--- src/rtl/out_serializer.sv ---
// Output stage of the nic8 CPU: latches each output byte into qreg, queues it in a
// small FIFO and transmits it as 8N1 serial on tx without ever stalling the CPU.
module out_serializer #(
  parameter int CLKS_PER_BIT = 4,
  parameter int DEPTH        = 4
) (
  input  logic                     clk,
  input  logic                     reset_n,
  input  logic                     doOut,
  input  logic [7:0]               dbus,
  output logic [7:0]               qreg,
  output logic                     tx,
  output logic                     busy,
  output logic [$clog2(DEPTH):0]   level,
  output logic                     overflow
);

  localparam int PTR_W  = $clog2(DEPTH);
  localparam int LVL_W  = PTR_W + 1;
  localparam int TICK_W = $clog2(CLKS_PER_BIT);

  localparam logic [TICK_W-1:0] LAST_TICK = TICK_W'(CLKS_PER_BIT - 1);
  localparam logic [LVL_W-1:0]  FULL_LVL  = LVL_W'(DEPTH);

  typedef enum logic [1:0] {
    IDLE,
    START,
    DATA,
    STOP
  } state_t;

  state_t              state_q;
  logic [TICK_W-1:0]   tick_q;
  logic [2:0]          bitIdx_q;
  logic [7:0]          shift_q;
  logic                tx_q;
  logic                busy_q;

  logic [7:0]          mem_q [DEPTH];
  logic [PTR_W-1:0]    wrPtr_q;
  logic [PTR_W-1:0]    rdPtr_q;
  logic [LVL_W-1:0]    level_q;
  logic [LVL_W-1:0]    level_d;
  logic [7:0]          qreg_q;
  logic                overflow_q;

  logic                pop;
  logic                push;
  logic                lastTick;

  // A full FIFO still accepts a byte when the head leaves on the same edge.
  assign pop      = (state_q == IDLE) && (level_q != '0);
  assign push     = doOut && ((level_q != FULL_LVL) || pop);
  assign lastTick = (tick_q == LAST_TICK);

  always_comb begin
    level_d = level_q;
    case ({push, pop})
      2'b10:   level_d = level_q + LVL_W'(1);
      2'b01:   level_d = level_q - LVL_W'(1);
      default: level_d = level_q;
    endcase
  end

  always_ff @(posedge clk or negedge reset_n) begin
    if (!reset_n) begin
      wrPtr_q    <= '0;
      rdPtr_q    <= '0;
      level_q    <= '0;
      qreg_q     <= '0;
      overflow_q <= 1'b0;
    end else begin
      level_q <= level_d;
      if (push) begin
        wrPtr_q <= wrPtr_q + PTR_W'(1);
      end
      if (pop) begin
        rdPtr_q <= rdPtr_q + PTR_W'(1);
      end
      if (doOut) begin
        qreg_q <= dbus;
        if (!push) begin
          overflow_q <= 1'b1;
        end
      end
    end
  end

  always_ff @(posedge clk) begin
    if (push) begin
      mem_q[wrPtr_q] <= dbus;
    end
  end

  // tx is loaded with the level of the bit that starts after each edge.
  always_ff @(posedge clk or negedge reset_n) begin
    if (!reset_n) begin
      state_q  <= IDLE;
      tick_q   <= '0;
      bitIdx_q <= '0;
      shift_q  <= '0;
      tx_q     <= 1'b1;
      busy_q   <= 1'b0;
    end else begin
      case (state_q)
        IDLE: begin
          tx_q   <= 1'b1;
          busy_q <= 1'b0;
          if (pop) begin
            state_q <= START;
            shift_q <= mem_q[rdPtr_q];
            tick_q  <= '0;
            tx_q    <= 1'b0;
            busy_q  <= 1'b1;
          end
        end
        START: begin
          if (lastTick) begin
            state_q  <= DATA;
            tick_q   <= '0;
            bitIdx_q <= '0;
            tx_q     <= shift_q[0];
          end else begin
            tick_q <= tick_q + TICK_W'(1);
          end
        end
        DATA: begin
          if (lastTick) begin
            tick_q <= '0;
            if (bitIdx_q == 3'd7) begin
              state_q <= STOP;
              tx_q    <= 1'b1;
            end else begin
              shift_q  <= shift_q >> 1;
              bitIdx_q <= bitIdx_q + 3'd1;
              tx_q     <= shift_q[1];
            end
          end else begin
            tick_q <= tick_q + TICK_W'(1);
          end
        end
        STOP: begin
          if (lastTick) begin
            state_q <= IDLE;
            tick_q  <= '0;
            tx_q    <= 1'b1;
            busy_q  <= 1'b0;
          end else begin
            tick_q <= tick_q + TICK_W'(1);
          end
        end
        default: begin
          state_q <= IDLE;
          tick_q  <= '0;
          tx_q    <= 1'b1;
          busy_q  <= 1'b0;
        end
      endcase
    end
  end

  assign qreg     = qreg_q;
  assign tx       = tx_q;
  assign busy     = busy_q;
  assign level    = level_q;
  assign overflow = overflow_q;

endmodule
--- config.mk ---
export PLATFORM = asap7
export DESIGN_NAME = out_serializer
export DESIGN_NICKNAME = d
export VERILOG_FILES = /design/src/rtl/out_serializer.sv
export SDC_FILE = /design/constraint.sdc
export NUM_CORES = 1
export LEC_CHECK = 0
export BUFFER_PORTS_ARGS = -buffer_cell BUFx2_ASAP7_75t_R
export CAP_MARGIN = 20
export CORE_ASPECT_RATIO = 2
export CORE_MARGIN = 1.2
export CORE_UTILIZATION = 35
export CORNER = WC
export CTS_CLUSTER_DIAMETER = 8
export DETAILED_ROUTE_END_ITERATION = 16
export PLACE_DENSITY = 0.59
export SLEW_MARGIN = 20
export SYNTH_ARGS = -nofsm -noshare
export SYNTH_HDL_FRONTEND = slang
export SYNTH_SLANG_ARGS = --single-unit
--- constraint.sdc ---
# times in ps, capacitances in fF
create_clock -name clk -period 425 [get_ports clk]
set_input_delay 42.5 -clock clk [delete_from_list [all_inputs] [get_ports clk]]
set_output_delay 42.5 -clock clk [all_outputs]
set_load 1 [all_outputs]
==> flow_results.xml, run 1 <==
<?xml version="1.0" encoding="UTF-8"?>
<metrics>
  <group name="outcome">
    <metric name="run_status" unit="">finished, final reports clean</metric>
  </group>
  <group name="routing">
    <metric name="dr_wl_m3" unit="um">559</metric>
    <metric name="dr_pass1_iterations" unit="">4</metric>
    <metric name="wl_m4" unit="um">40</metric>
    <metric name="m2Wirelength" unit="um">340</metric>
    <metric name="via_per_inst" unit="">5.927</metric>
    <metric name="wl_per_cell" unit="um">1.729</metric>
    <metric name="detail_route.drc_violations" unit="">0</metric>
    <metric name="num_vias" unit="">3319</metric>
    <metric name="detail_route.iter0.violations" unit="">40</metric>
    <metric name="detail_route.wirelength" unit="um">968</metric>
    <metric name="drt.antenna.violating_nets" unit="">0</metric>
  </group>
  <group name="layout">
    <metric name="final_core_utilization" unit="%">41.51</metric>
    <metric name="share_of_layout_cells_above_drive_strength_1" unit="%">22.37</metric>
    <metric name="final_cell_mix" unit="">AO21x1_ASAP7_75t_R, INVx1_ASAP7_75t_R, BUFx2_ASAP7_75t_R</metric>
    <metric name="design.final.nets" unit="">444</metric>
    <metric name="final_cell_count_no_fill" unit="">560</metric>
    <metric name="fillers" unit="">739</metric>
    <metric name="antenna-diode-count" unit="">0</metric>
    <metric name="synthToLayoutAreaGrowth" unit="%">15.46</metric>
    <metric name="commonest_non_fill_non_tap_cell_in_the_layout" unit="">AO21x1_ASAP7_75t_R</metric>
  </group>
  <group name="grt">
    <metric name="grt_pass1_vias" unit="">3249</metric>
    <metric name="wire_length_of_the_first_global_routing_pass" unit="um">1586</metric>
    <metric name="track_usage" unit="%">6.014</metric>
    <metric name="globalRouteOverflowTotal" unit="">0</metric>
    <metric name="grt_start_max_net_pins" unit="">42</metric>
  </group>
  <group name="synthesis">
    <metric name="synth_compound_area_share" unit="%">18.77</metric>
    <metric name="synth_cell_types" unit="">29</metric>
    <metric name="synth-seq-area-share" unit="%">44.36</metric>
    <metric name="basic_gate_share_of_the_synthesized_area_counting_and_or_nand_and_nor_cells" unit="%">24.61</metric>
    <metric name="synth.avg_cell_area" unit="um^2">0.1309</metric>
    <metric name="synth-xor-area-share" unit="%">1.629</metric>
    <metric name="synth_fa_ha_area_share" unit="%">0</metric>
    <metric name="synth-async-reset-ratio" unit="%">50.77</metric>
    <metric name="largest_family_of_logic_cells_by_synthesized_area" unit="">simple AND/OR/NAND/NOR gates</metric>
    <metric name="commonest_register_cell_after_synthesis" unit="">DFFASRHQNx1_ASAP7_75t_R</metric>
    <metric name="syn_area" unit="um^2">49.24</metric>
    <metric name="total_number_of_yosys_warnings" unit="">1</metric>
    <metric name="syn-instance-count" unit="">376</metric>
    <metric name="yosys_register_bits" unit="">65</metric>
  </group>
  <group name="setup_path">
    <metric name="crit_path_top_delay_cell" unit="">DFFASRHQNx1_ASAP7_75t_R</metric>
    <metric name="timing.setup.critical_path_class" unit="">reg2reg</metric>
    <metric name="timing.critical_path.slowest_cell_delay" unit="ps">96</metric>
    <metric name="cp_top_family" unit="">buffers and inverters</metric>
    <metric name="crit_path_cell_trace" unit="">BUFx3 &gt; INVx1 &gt; OR4x1 &gt; BUFx2 &gt; NAND2x1 &gt; OA21x2</metric>
    <metric name="worst-path-buf-inv" unit="">3</metric>
    <metric name="critical_path.startpoint_type" unit="">flip-flop</metric>
    <metric name="path_max_fanout" unit="">15</metric>
    <metric name="required" unit="ps">487</metric>
    <metric name="timing.critical_path.to_type" unit="">flip-flop</metric>
    <metric name="regToRegSetupSlack" unit="ps">21</metric>
    <metric name="critical_path_arrival" unit="ps">466</metric>
  </group>
  <group name="floorplanning">
    <metric name="floorplan.core_area" unit="um^2">137.0</metric>
    <metric name="die-width" unit="um">10.79</metric>
    <metric name="initial_utilization" unit="%">35.95</metric>
    <metric name="rows" unit="">61</metric>
    <metric name="ioPinCount" unit="">25</metric>
    <metric name="dieArea" unit="um^2">206.8</metric>
    <metric name="fp.dieH" unit="um">19.17</metric>
  </group>
  <group name="timing">
    <metric name="timing.final.hold_violations" unit="">0</metric>
    <metric name="grt_setup_unrepaired" unit="">false</metric>
    <metric name="max_freq" unit="MHz">2474</metric>
    <metric name="setup_slack" unit="ps">20.83</metric>
    <metric name="layout_min_cycle_time" unit="ps">404.2</metric>
    <metric name="maxSlewViolCount" unit="">0</metric>
    <metric name="worst_slew_pin_slew" unit="ps">166.3</metric>
    <metric name="layout_worst_path_cycle_share" unit="%">95.10</metric>
    <metric name="finalSetupViolations" unit="">0</metric>
    <metric name="relSlewSlack" unit="%">48.03</metric>
    <metric name="fin_worst_skew" unit="ps">6.776</metric>
    <metric name="setup_tns" unit="ps">0</metric>
  </group>
  <group name="clock_tree">
    <metric name="tritoncts" unit="">built</metric>
    <metric name="clkSlewWorstSetupHoldPaths" unit="ps">36</metric>
    <metric name="post_cts.repair.setup_buffers" unit="">0</metric>
    <metric name="clock_latency_of_the_later_clocked_register_in_the_worst_skew_pair" unit="ps">91</metric>
    <metric name="numClockSinks" unit="">65</metric>
    <metric name="clock_tree.buffer_depth" unit="">2</metric>
    <metric name="htree_num_levels" unit="">3</metric>
    <metric name="clock_tree.root_cell" unit="">BUFx4_ASAP7_75t_R</metric>
    <metric name="cts-buffers-inserted" unit="">9</metric>
  </group>
  <group name="placed_design">
    <metric name="port-buffer-count" unit="">24</metric>
    <metric name="detailed_place_hpwl" unit="um">733.1</metric>
    <metric name="globalplace.congestion" unit="">0.5280</metric>
    <metric name="pre_cts_ws" unit="ps">7.737</metric>
    <metric name="total_instance_count_after_detailed_placement" unit="">539</metric>
  </group>
  <group name="power">
    <metric name="power.leakage" unit="uW">0.5233</metric>
    <metric name="p_total" unit="uW">730.0</metric>
    <metric name="worst_ir_drop_vdd" unit="uV">2393</metric>
    <metric name="power_per_cell_area" unit="nW/um^2">12840</metric>
  </group>
  <group name="flow_run">
    <metric name="cap_violations" unit="">0</metric>
  </group>
  <group name="hold_path">
    <metric name="timing.hold.worst.class" unit="">in2reg</metric>
  </group>
</metrics>
## worst min-delay path: stages
cell                delay (ps)
BUFx2_ASAP7_75t_R           31
AND4x1_ASAP7_75t_R          27
AO21x1_ASAP7_75t_R          26
## path summary, 6_finish.rpt
| kind | start | end | cells after the start |
|---|---|---|---|
| setup / recovery | state_q[0] | bitIdx_q[0] | 6 |
| hold / removal | dbus[4] | mem_q[0][4] | 3 |
| setup reg to reg | state_q[0] | bitIdx_q[0] | 6 |
| hold reg to reg | overflow | overflow | 1 |
| max in group asynchronous | reset_n | qreg[2] | 5 |
| min in group asynchronous | reset_n | tx | 5 |
## cell families (layout without fill, tap and decap cells)
group | Yosys count | in the layout
AO/OA/AOI/OAI | 95 | 95
other | 1 | 33
AND/OR/NAND/NOR | 119 | 119
flip-flops | 65 | 65
buffers and inverters | 91 | 121
XOR/XNOR | 5 | 5
## registers in the layout, summed over array words and instances (netlist names)
name	count
level	3
wrPtr_q	2
rdPtr_q	2
tx	1
shift_q	8
tick_q	2
state_q	2
mem_q	32
busy	1
bitIdx_q	3
qreg	8
overflow	1
## synthesized netlist by cell type, drive strengths merged (2+ instances only)
library cell / instances / area share [%]
AO21: 68 / 12
INV: 62 / 5.6
AND4: 33 / 6.8
DFFASRHQN: 33 / 25
DFFHQN: 32 / 19
BUF: 29 / 5.0
AND3: 22 / 3.9
NOR2: 16 / 2.8
AND2: 14 / 2.7
NAND2: 14 / 2.5
OA211: 9 / 2.1
AO221: 7 / 2.1
OR3: 6 / 1.1
NAND3: 5 / 2.7
XNOR2: 5 / 1.6
OA21: 4 / 0.83
OR5: 4 / 0.95
AOI21: 3 / 0.71
OAI21: 3 / 0.71
OR2: 2 / 0.36
OR4: 2 / 0.41
## final cells by class
type	instances	area (um^2)	area share, %
Timing Repair Buffer	43	3.266	5.745
Clock buffer	10	1.356	2.385
Multi-Input combinational cell	219	22.16	38.98
Inverter	62	2.741	4.822
Tie cell	33	1.443	2.539
Sequential cell	65	21.84	38.42
Clock inverter	6	0.4811	0.8464
Tap cell	122	3.558	6.258
## routing by layer
metal,GRT usage [%],vias to the layer above,part of all wire [%]
M1,-,1352,-
M2,11.42,1836,35
M3,13.84,103,58
M4,1.442,28,4.1
M5,2.192,0,2.8
M6,0,0,0
M7,0,-,0
## power by group
group	switching [uW]	leakage, uW	total [uW]	internal, uW
sequential	38.3	0.172	275	236
clock	55.1	0.0322	109	53.5
combinational	177	0.319	346	169
total	270	0.523	730	459
## per-stage QoR
step                instance area (um^2)  hold WS, ps
finish                             56.85        10.31
global route                       56.85        4.924
CTS                                56.83        6.828
detailed placement                 54.63        68.41
global placement                   54.63        67.37
floorplan                          50.64      -0.3424
## repair_timing
item,4_1_cts,5_1_grt
resized for setup,0,1
setup endpoints to repair,0,10
endpoints found under the hold margin,17,0
hold buffers,5,0
Note: power is estimated with default switching activity, not from simulation.
==> run 2, diff against run 1 <==
--- a/config.mk
+++ b/config.mk
@@ -10,9 +10,9 @@
 export CORE_ASPECT_RATIO = 2
 export CORE_MARGIN = 1.2
-export CORE_UTILIZATION = 35
+export CORE_UTILIZATION = 60
 export CORNER = WC
 export CTS_CLUSTER_DIAMETER = 8
 export DETAILED_ROUTE_END_ITERATION = 16
-export PLACE_DENSITY = 0.59
+export PLACE_DENSITY = 0.87
 export SLEW_MARGIN = 20
 export SYNTH_ARGS = -nofsm -noshare
==> constraint.sdc (replaced) <==
# times in ps, capacitances in fF
create_clock -name clk -period 425 [get_ports clk]
set_input_delay 85 -clock clk [delete_from_list [all_inputs] [get_ports clk]]
set_output_delay 85 -clock clk [all_outputs]
set_load 1 [all_outputs]
==> run 2 against run 1 <==
Design area down 2.1%. Combinational power about the same. Wire length down 8.7%. Non-clock buffer count down 6. Register-to-register slack better by 10 ps.
==> flow_results.xml, run 2 (same netlist as run 1, synthesis figures left out) <==
<?xml version="1.0" encoding="UTF-8"?>
<metrics>
  <group name="outcome">
    <metric name="run_status" unit="">finished, final reports clean</metric>
  </group>
  <group name="clock_tree">
    <metric name="clock_tree.root_cell" unit="">BUFx4_ASAP7_75t_R</metric>
    <metric name="cts-buffers-inserted" unit="">9</metric>
    <metric name="post_cts.repair.setup_buffers" unit="">0</metric>
    <metric name="clock_latency_of_the_later_clocked_register_in_the_worst_skew_pair" unit="ps">93</metric>
    <metric name="clock_tree.buffer_depth" unit="">2</metric>
    <metric name="htree_num_levels" unit="">3</metric>
    <metric name="numClockSinks" unit="">65</metric>
    <metric name="postCtsResizedCells" unit="">0</metric>
    <metric name="clkSlewWorstSetupHoldPaths" unit="ps">33</metric>
    <metric name="holdBufCountCts" unit="">0</metric>
    <metric name="tritoncts" unit="">built</metric>
  </group>
  <group name="routing">
    <metric name="wl_m4" unit="um">63</metric>
    <metric name="m2Wirelength" unit="um">290</metric>
    <metric name="dr_pass1_iterations" unit="">4</metric>
    <metric name="detail_route.wirelength" unit="um">884</metric>
    <metric name="detail_route.drc_violations" unit="">0</metric>
    <metric name="drt.antenna.violating_nets" unit="">0</metric>
    <metric name="via_per_inst" unit="">6.561</metric>
    <metric name="detail_route.iter0.violations" unit="">78</metric>
    <metric name="num_vias" unit="">3438</metric>
    <metric name="routed.top_layer" unit="">M5</metric>
    <metric name="wl_per_cell" unit="um">1.687</metric>
    <metric name="dr_wl_m3" unit="um">509</metric>
  </group>
  <group name="layout">
    <metric name="regMostFlops" unit="">mem_q</metric>
    <metric name="flip_flop_and_latch_area" unit="um^2">21.84</metric>
    <metric name="commonest_non_fill_non_tap_cell_in_the_layout" unit="">AO21x1_ASAP7_75t_R</metric>
    <metric name="fillers" unit="">402</metric>
    <metric name="final_cell_mix" unit="">AO21x1_ASAP7_75t_R, INVx1_ASAP7_75t_R</metric>
    <metric name="antenna-diode-count" unit="">0</metric>
    <metric name="max_reg_flops" unit="">32</metric>
    <metric name="design.final.nets" unit="">438</metric>
    <metric name="share_of_layout_cells_above_drive_strength_1" unit="%">21.53</metric>
    <metric name="synthToLayoutAreaGrowth" unit="%">13.00</metric>
    <metric name="multi_input_area" unit="um^2">22.16</metric>
  </group>
  <group name="setup_path">
    <metric name="required" unit="ps">340</metric>
    <metric name="critical_path_arrival" unit="ps">312</metric>
    <metric name="timing.critical_path.to_type" unit="">primary output</metric>
    <metric name="critical_path.startpoint_type" unit="">flip-flop</metric>
    <metric name="path_max_fanout" unit="">6</metric>
    <metric name="timing.setup.critical_path_class" unit="">reg2out</metric>
  </group>
  <group name="power">
    <metric name="power.leakage" unit="uW">0.5200</metric>
    <metric name="power_per_cell_area" unit="nW/um^2">13100</metric>
    <metric name="worst_ir_drop_vdd" unit="uV">3140</metric>
  </group>
  <group name="timing">
    <metric name="maxSlewViolCount" unit="">0</metric>
    <metric name="timing.final.hold_violations" unit="">0</metric>
    <metric name="relSlewSlack" unit="%">42.62</metric>
    <metric name="finalSetupViolations" unit="">0</metric>
    <metric name="fin_worst_skew" unit="ps">7.377</metric>
    <metric name="grt_setup_unrepaired" unit="">false</metric>
    <metric name="max_freq" unit="MHz">2516</metric>
    <metric name="setup_tns" unit="ps">0</metric>
    <metric name="setup_slack" unit="ps">27.55</metric>
    <metric name="layout_min_cycle_time" unit="ps">397.5</metric>
    <metric name="layout_worst_path_cycle_share" unit="%">93.52</metric>
    <metric name="worst_slew_pin_slew" unit="ps">183.6</metric>
  </group>
  <group name="floorplanning">
    <metric name="rows" unit="">46</metric>
    <metric name="die-width" unit="um">8.805</metric>
    <metric name="floorplan.core_area" unit="um^2">78.47</metric>
    <metric name="fp.dieH" unit="um">15.21</metric>
    <metric name="initial_utilization" unit="%">62.75</metric>
    <metric name="ioPinCount" unit="">25</metric>
    <metric name="dieArea" unit="um^2">133.9</metric>
  </group>
  <group name="placed_design">
    <metric name="port-buffer-count" unit="">24</metric>
    <metric name="globalplace.congestion" unit="">0.5096</metric>
    <metric name="pre_cts_ws" unit="ps">36.64</metric>
    <metric name="detailed_place_hpwl" unit="um">663.1</metric>
  </group>
  <group name="grt">
    <metric name="grt_pass1_vias" unit="">3283</metric>
    <metric name="track_usage" unit="%">8.552</metric>
    <metric name="wire_length_of_the_first_global_routing_pass" unit="um">1466</metric>
    <metric name="grt_start_max_net_pins" unit="">48</metric>
    <metric name="globalRouteOverflowTotal" unit="">0</metric>
  </group>
  <group name="hold_path">
    <metric name="timing.hold.worst.class" unit="">in2async</metric>
  </group>
  <group name="flow_run">
    <metric name="cap_violations" unit="">0</metric>
  </group>
</metrics>
run 2: stage by stage:
| stage | instance area, um^2 | total power [uW] | hold WS (ps) | std cells | utilization [%] |
|---|---|---|---|---|---|
| finish | 55.64 | 729.0 | 22.25 | 524 | 70.90 |
| global route | 55.64 | 755.4 | 22.57 | 524 | 70.90 |
| CTS | 55.64 | 728.0 | 22.21 | 524 | 70.90 |
| detailed placement | 53.74 | 621.4 | 83.39 | 508 | 68.49 |
| global placement | 53.74 | 614.4 | 81.30 | 508 | 68.49 |
| floorplan | 50.64 | 588.8 | 42.16 | 408 | - |
run 2: worst paths after layout:
path                             from          end  slack, ps  cells after the start
setup / recovery             level[1]     level[1]         28                      3
hold / removal                reset_n    tick_q[1]         22                      1
setup reg to reg           state_q[0]  mem_q[3][1]         31                      5
hold reg to reg              overflow     overflow         85                      1
max in group asynchronous     reset_n      qreg[3]        281                      2
min in group clk              dbus[4]  mem_q[0][4]         50                      3
run 2: report_power, final:
part	total [uW]	internal, uW	switching, uW
Clock	110	56.2	54.1
Sequential	275	236	38.2
Combinational	344	168	175
Total	729	461	268
run 2: critical path, cell delays in order (launching register included):
cell,delay [ps]
DFFASRHQNx1_ASAP7_75t_R,121
INVx2_ASAP7_75t_R,22
BUFx2_ASAP7_75t_R,43
BUFx2_ASAP7_75t_R,35
run 2: area by class of cell:
type / count / area share [%]
clock buffers: 11 / 2.647
clock inverters: 5 / 0.7600
inverters: 62 / 4.927
multi-input cells: 219 / 39.83
flip-flops and latches: 65 / 39.26
well taps: 92 / 4.822
tie cells: 33 / 2.594
repair buffers: 37 / 5.162
run 2: routing by layer:
metal / global-route usage [%] / vias to the layer above
M1: - / 1340
M2: 15.92 / 1871
M5: 2.816 / 0
M6: 0 / 0
M4: 2.114 / 29
M7: 0 / -
M3: 20.13 / 198
==> run 3, diff against run 2 <==
HOLD_SLACK_MARGIN = 15.0   (was not set)
PLACE_DENSITY = 0.81   (was 0.87)
clock period = 480 ps   (was 425 ps; I/O delays follow)
==> run 3 against run 2 <==
Combinational power fell by 13%. Via count fell by 2.7%. Non-clock buffer count fell by 2. Clock skew rose by 0.96 ps. Die area did not move. Sequential power fell by 11%. Sequential share of layout area fell by 0.072 points. Cell count fell by 0.38%. Design area rose by 0.18%. Largest power group unchanged. Power fell by 10%. Worst setup slack improved by 16 ps. Critical path type is now reg2reg.
==> flow_results.xml, run 3 (same netlist as run 1, synthesis figures left out) <==
<?xml version="1.0" encoding="UTF-8"?>
<metrics>
  <group name="outcome">
    <metric name="run_status" unit="">finished, final reports clean</metric>
  </group>
  <group name="setup_path">
    <metric name="worst_r2r_startpoint" unit="">state_q[0]</metric>
    <metric name="cp_top_family" unit="">simple AND/OR/NAND/NOR gates</metric>
    <metric name="crit_path_cell_trace" unit="">BUFx2 &gt; INVx1 &gt; OR4x1 &gt; NAND2x1 &gt; AO21x1</metric>
    <metric name="launching_element_of_the_worst_setup_path" unit="">state_q[0]</metric>
    <metric name="required" unit="ps">542</metric>
    <metric name="timing.critical_path.slowest_cell_delay" unit="ps">96</metric>
    <metric name="regToRegEndpoint" unit="">shift_q[6]</metric>
    <metric name="worst-path-buf-inv" unit="">2</metric>
    <metric name="crit_path_top_delay_cell" unit="">DFFASRHQNx1_ASAP7_75t_R</metric>
    <metric name="critical_path_arrival" unit="ps">498</metric>
    <metric name="timing.critical_path.to_type" unit="">flip-flop</metric>
    <metric name="timing.setup.critical_path_class" unit="">reg2reg</metric>
    <metric name="timing.critical_path.depth" unit="">5</metric>
    <metric name="reg2regPathDepth" unit="">5</metric>
    <metric name="worstSetupEndpoint" unit="">shift_q[6]</metric>
    <metric name="regToRegSetupSlack" unit="ps">44</metric>
    <metric name="path_max_fanout" unit="">15</metric>
    <metric name="critical_path.startpoint_type" unit="">flip-flop</metric>
  </group>
  <group name="grt">
    <metric name="grt_pass1_vias" unit="">3188</metric>
    <metric name="track_usage" unit="%">8.440</metric>
    <metric name="globalRouteOverflowTotal" unit="">0</metric>
    <metric name="grt_start_max_net_pins" unit="">47</metric>
    <metric name="wire_length_of_the_first_global_routing_pass" unit="um">1455</metric>
  </group>
  <group name="placed_design">
    <metric name="pre_cts_ws" unit="ps">52.88</metric>
    <metric name="detailed_place_hpwl" unit="um">643.1</metric>
    <metric name="total_instance_count_after_detailed_placement" unit="">505</metric>
    <metric name="globalplace.congestion" unit="">0.5164</metric>
    <metric name="port-buffer-count" unit="">24</metric>
  </group>
  <group name="floorplanning">
    <metric name="dieArea" unit="um^2">133.9</metric>
    <metric name="floorplan.core_area" unit="um^2">78.47</metric>
    <metric name="rows" unit="">46</metric>
    <metric name="fp.dieH" unit="um">15.21</metric>
    <metric name="initial_utilization" unit="%">62.75</metric>
    <metric name="die-width" unit="um">8.805</metric>
    <metric name="ioPinCount" unit="">25</metric>
  </group>
  <group name="routing">
    <metric name="detail_route.wirelength" unit="um">855</metric>
    <metric name="drt.antenna.violating_nets" unit="">0</metric>
    <metric name="num_vias" unit="">3345</metric>
    <metric name="detail_route.iter0.violations" unit="">65</metric>
    <metric name="dr_pass1_iterations" unit="">4</metric>
    <metric name="dr_wl_m3" unit="um">481</metric>
    <metric name="m2Wirelength" unit="um">290</metric>
    <metric name="wl_per_cell" unit="um">1.638</metric>
    <metric name="wl_m4" unit="um">56</metric>
    <metric name="detail_route.drc_violations" unit="">0</metric>
    <metric name="via_per_inst" unit="">6.408</metric>
  </group>
  <group name="power">
    <metric name="worst_ir_drop_vdd" unit="uV">2940</metric>
    <metric name="p_total" unit="uW">654.7</metric>
    <metric name="power.leakage" unit="uW">0.5248</metric>
    <metric name="power_per_cell_area" unit="nW/um^2">11750</metric>
  </group>
  <group name="timing">
    <metric name="fin_worst_skew" unit="ps">8.338</metric>
    <metric name="worst_slew_pin_slew" unit="ps">159.3</metric>
    <metric name="relSlewSlack" unit="%">50.22</metric>
    <metric name="timing.final.hold_violations" unit="">0</metric>
    <metric name="finalSetupViolations" unit="">0</metric>
    <metric name="max_freq" unit="MHz">2292</metric>
    <metric name="setup_slack" unit="ps">43.68</metric>
    <metric name="setup_tns" unit="ps">0</metric>
    <metric name="maxSlewViolCount" unit="">0</metric>
    <metric name="layout_worst_path_cycle_share" unit="%">90.90</metric>
    <metric name="grt_setup_unrepaired" unit="">false</metric>
    <metric name="layout_min_cycle_time" unit="ps">436.3</metric>
  </group>
  <group name="layout">
    <metric name="commonest_non_fill_non_tap_cell_in_the_layout" unit="">AO21x1_ASAP7_75t_R</metric>
    <metric name="regMostFlops" unit="">mem_q</metric>
    <metric name="final_core_utilization" unit="%">71.03</metric>
    <metric name="final_cell_count_no_fill" unit="">522</metric>
    <metric name="final_cell_mix" unit="">AO21x1_ASAP7_75t_R, INVx1_ASAP7_75t_R, AND4x1_ASAP7_75t_R, DFFASRHQNx1_ASAP7_75t_R, TIEHIx1_ASAP7_75t_R</metric>
    <metric name="design.final.nets" unit="">436</metric>
    <metric name="share_of_layout_cells_above_drive_strength_1" unit="%">21.16</metric>
    <metric name="synthToLayoutAreaGrowth" unit="%">13.21</metric>
    <metric name="max_reg_flops" unit="">32</metric>
    <metric name="fillers" unit="">405</metric>
    <metric name="antenna-diode-count" unit="">0</metric>
  </group>
  <group name="hold_path">
    <metric name="timing.hold.worst.class" unit="">in2async</metric>
  </group>
  <group name="clock_tree">
    <metric name="tritoncts" unit="">built</metric>
    <metric name="clkSlewWorstSetupHoldPaths" unit="ps">37</metric>
    <metric name="htree_num_levels" unit="">3</metric>
    <metric name="clock_tree.buffer_depth" unit="">2</metric>
    <metric name="postCtsResizedCells" unit="">0</metric>
    <metric name="post_cts.repair.setup_buffers" unit="">0</metric>
    <metric name="numClockSinks" unit="">65</metric>
    <metric name="holdBufCountCts" unit="">1</metric>
    <metric name="clock_latency_of_the_later_clocked_register_in_the_worst_skew_pair" unit="ps">94</metric>
    <metric name="cts-buffers-inserted" unit="">9</metric>
    <metric name="clock_tree.root_cell" unit="">BUFx4_ASAP7_75t_R</metric>
  </group>
  <group name="flow_run">
    <metric name="cap_violations" unit="">0</metric>
  </group>
</metrics>
[run 3: how the worst min path moves through the flow]
stage,startpoint,endpoint,slack (ps)
CTS,reset_n,overflow,33
global placement,overflow,overflow,81
detailed placement,overflow,overflow,82
finish,reset_n,tick_q[0],32
global route,reset_n,tick_q[0],28
floorplan,reset_n,tx,53
[run 3: worst register-to-register path, stage by stage, from the launching register on]
cell                     delay, ps
DFFASRHQNx1_ASAP7_75t_R         96
BUFx2_ASAP7_75t_R               70
INVx1_ASAP7_75t_R               65
OR4x1_ASAP7_75t_R               81
NAND2x1_ASAP7_75t_R             55
AO21x1_ASAP7_75t_R              41
[run 3: area by class of cell]
class / count / area, um^2 / share of cell area [%]
Tap cell: 92 / 2.683 / 4.813
Timing Repair Buffer: 35 / 2.683 / 4.813
Multi-Input combinational cell: 219 / 22.16 / 39.76
Inverter: 62 / 2.741 / 4.918
Tie cell: 33 / 1.443 / 2.590
Clock buffer: 11 / 1.793 / 3.217
Clock inverter: 5 / 0.3937 / 0.7063
Sequential cell: 65 / 21.84 / 39.18
[run 3: per-stage QoR]
stage               hold slack (ps)  instance area (um^2)
finish                        32.14                 55.74
global route                  28.26                 55.74
CTS                           32.53                 55.74
detailed placement            81.98                 53.48
global placement              81.08                 53.48
floorplan                     53.16                 50.64
[run 3: routing by layer]
metal | share of wire (%) | GRT usage [%] | up-vias
M6 | 0 | 0 | 0
M7 | 0 | 0 | -
M3 | 56 | 18.74 | 145
M1 | - | - | 1337
M5 | 2.9 | 3.223 | 0
M2 | 34 | 16.31 | 1838
M4 | 6.5 | 2.512 | 25
[run 3: where the power goes]
group	internal, uW	leakage, uW	switching, uW
sequential	209	0.172	35.0
combinational	146	0.312	153
clock	62.8	0.0407	48.7
total	418	0.525	236
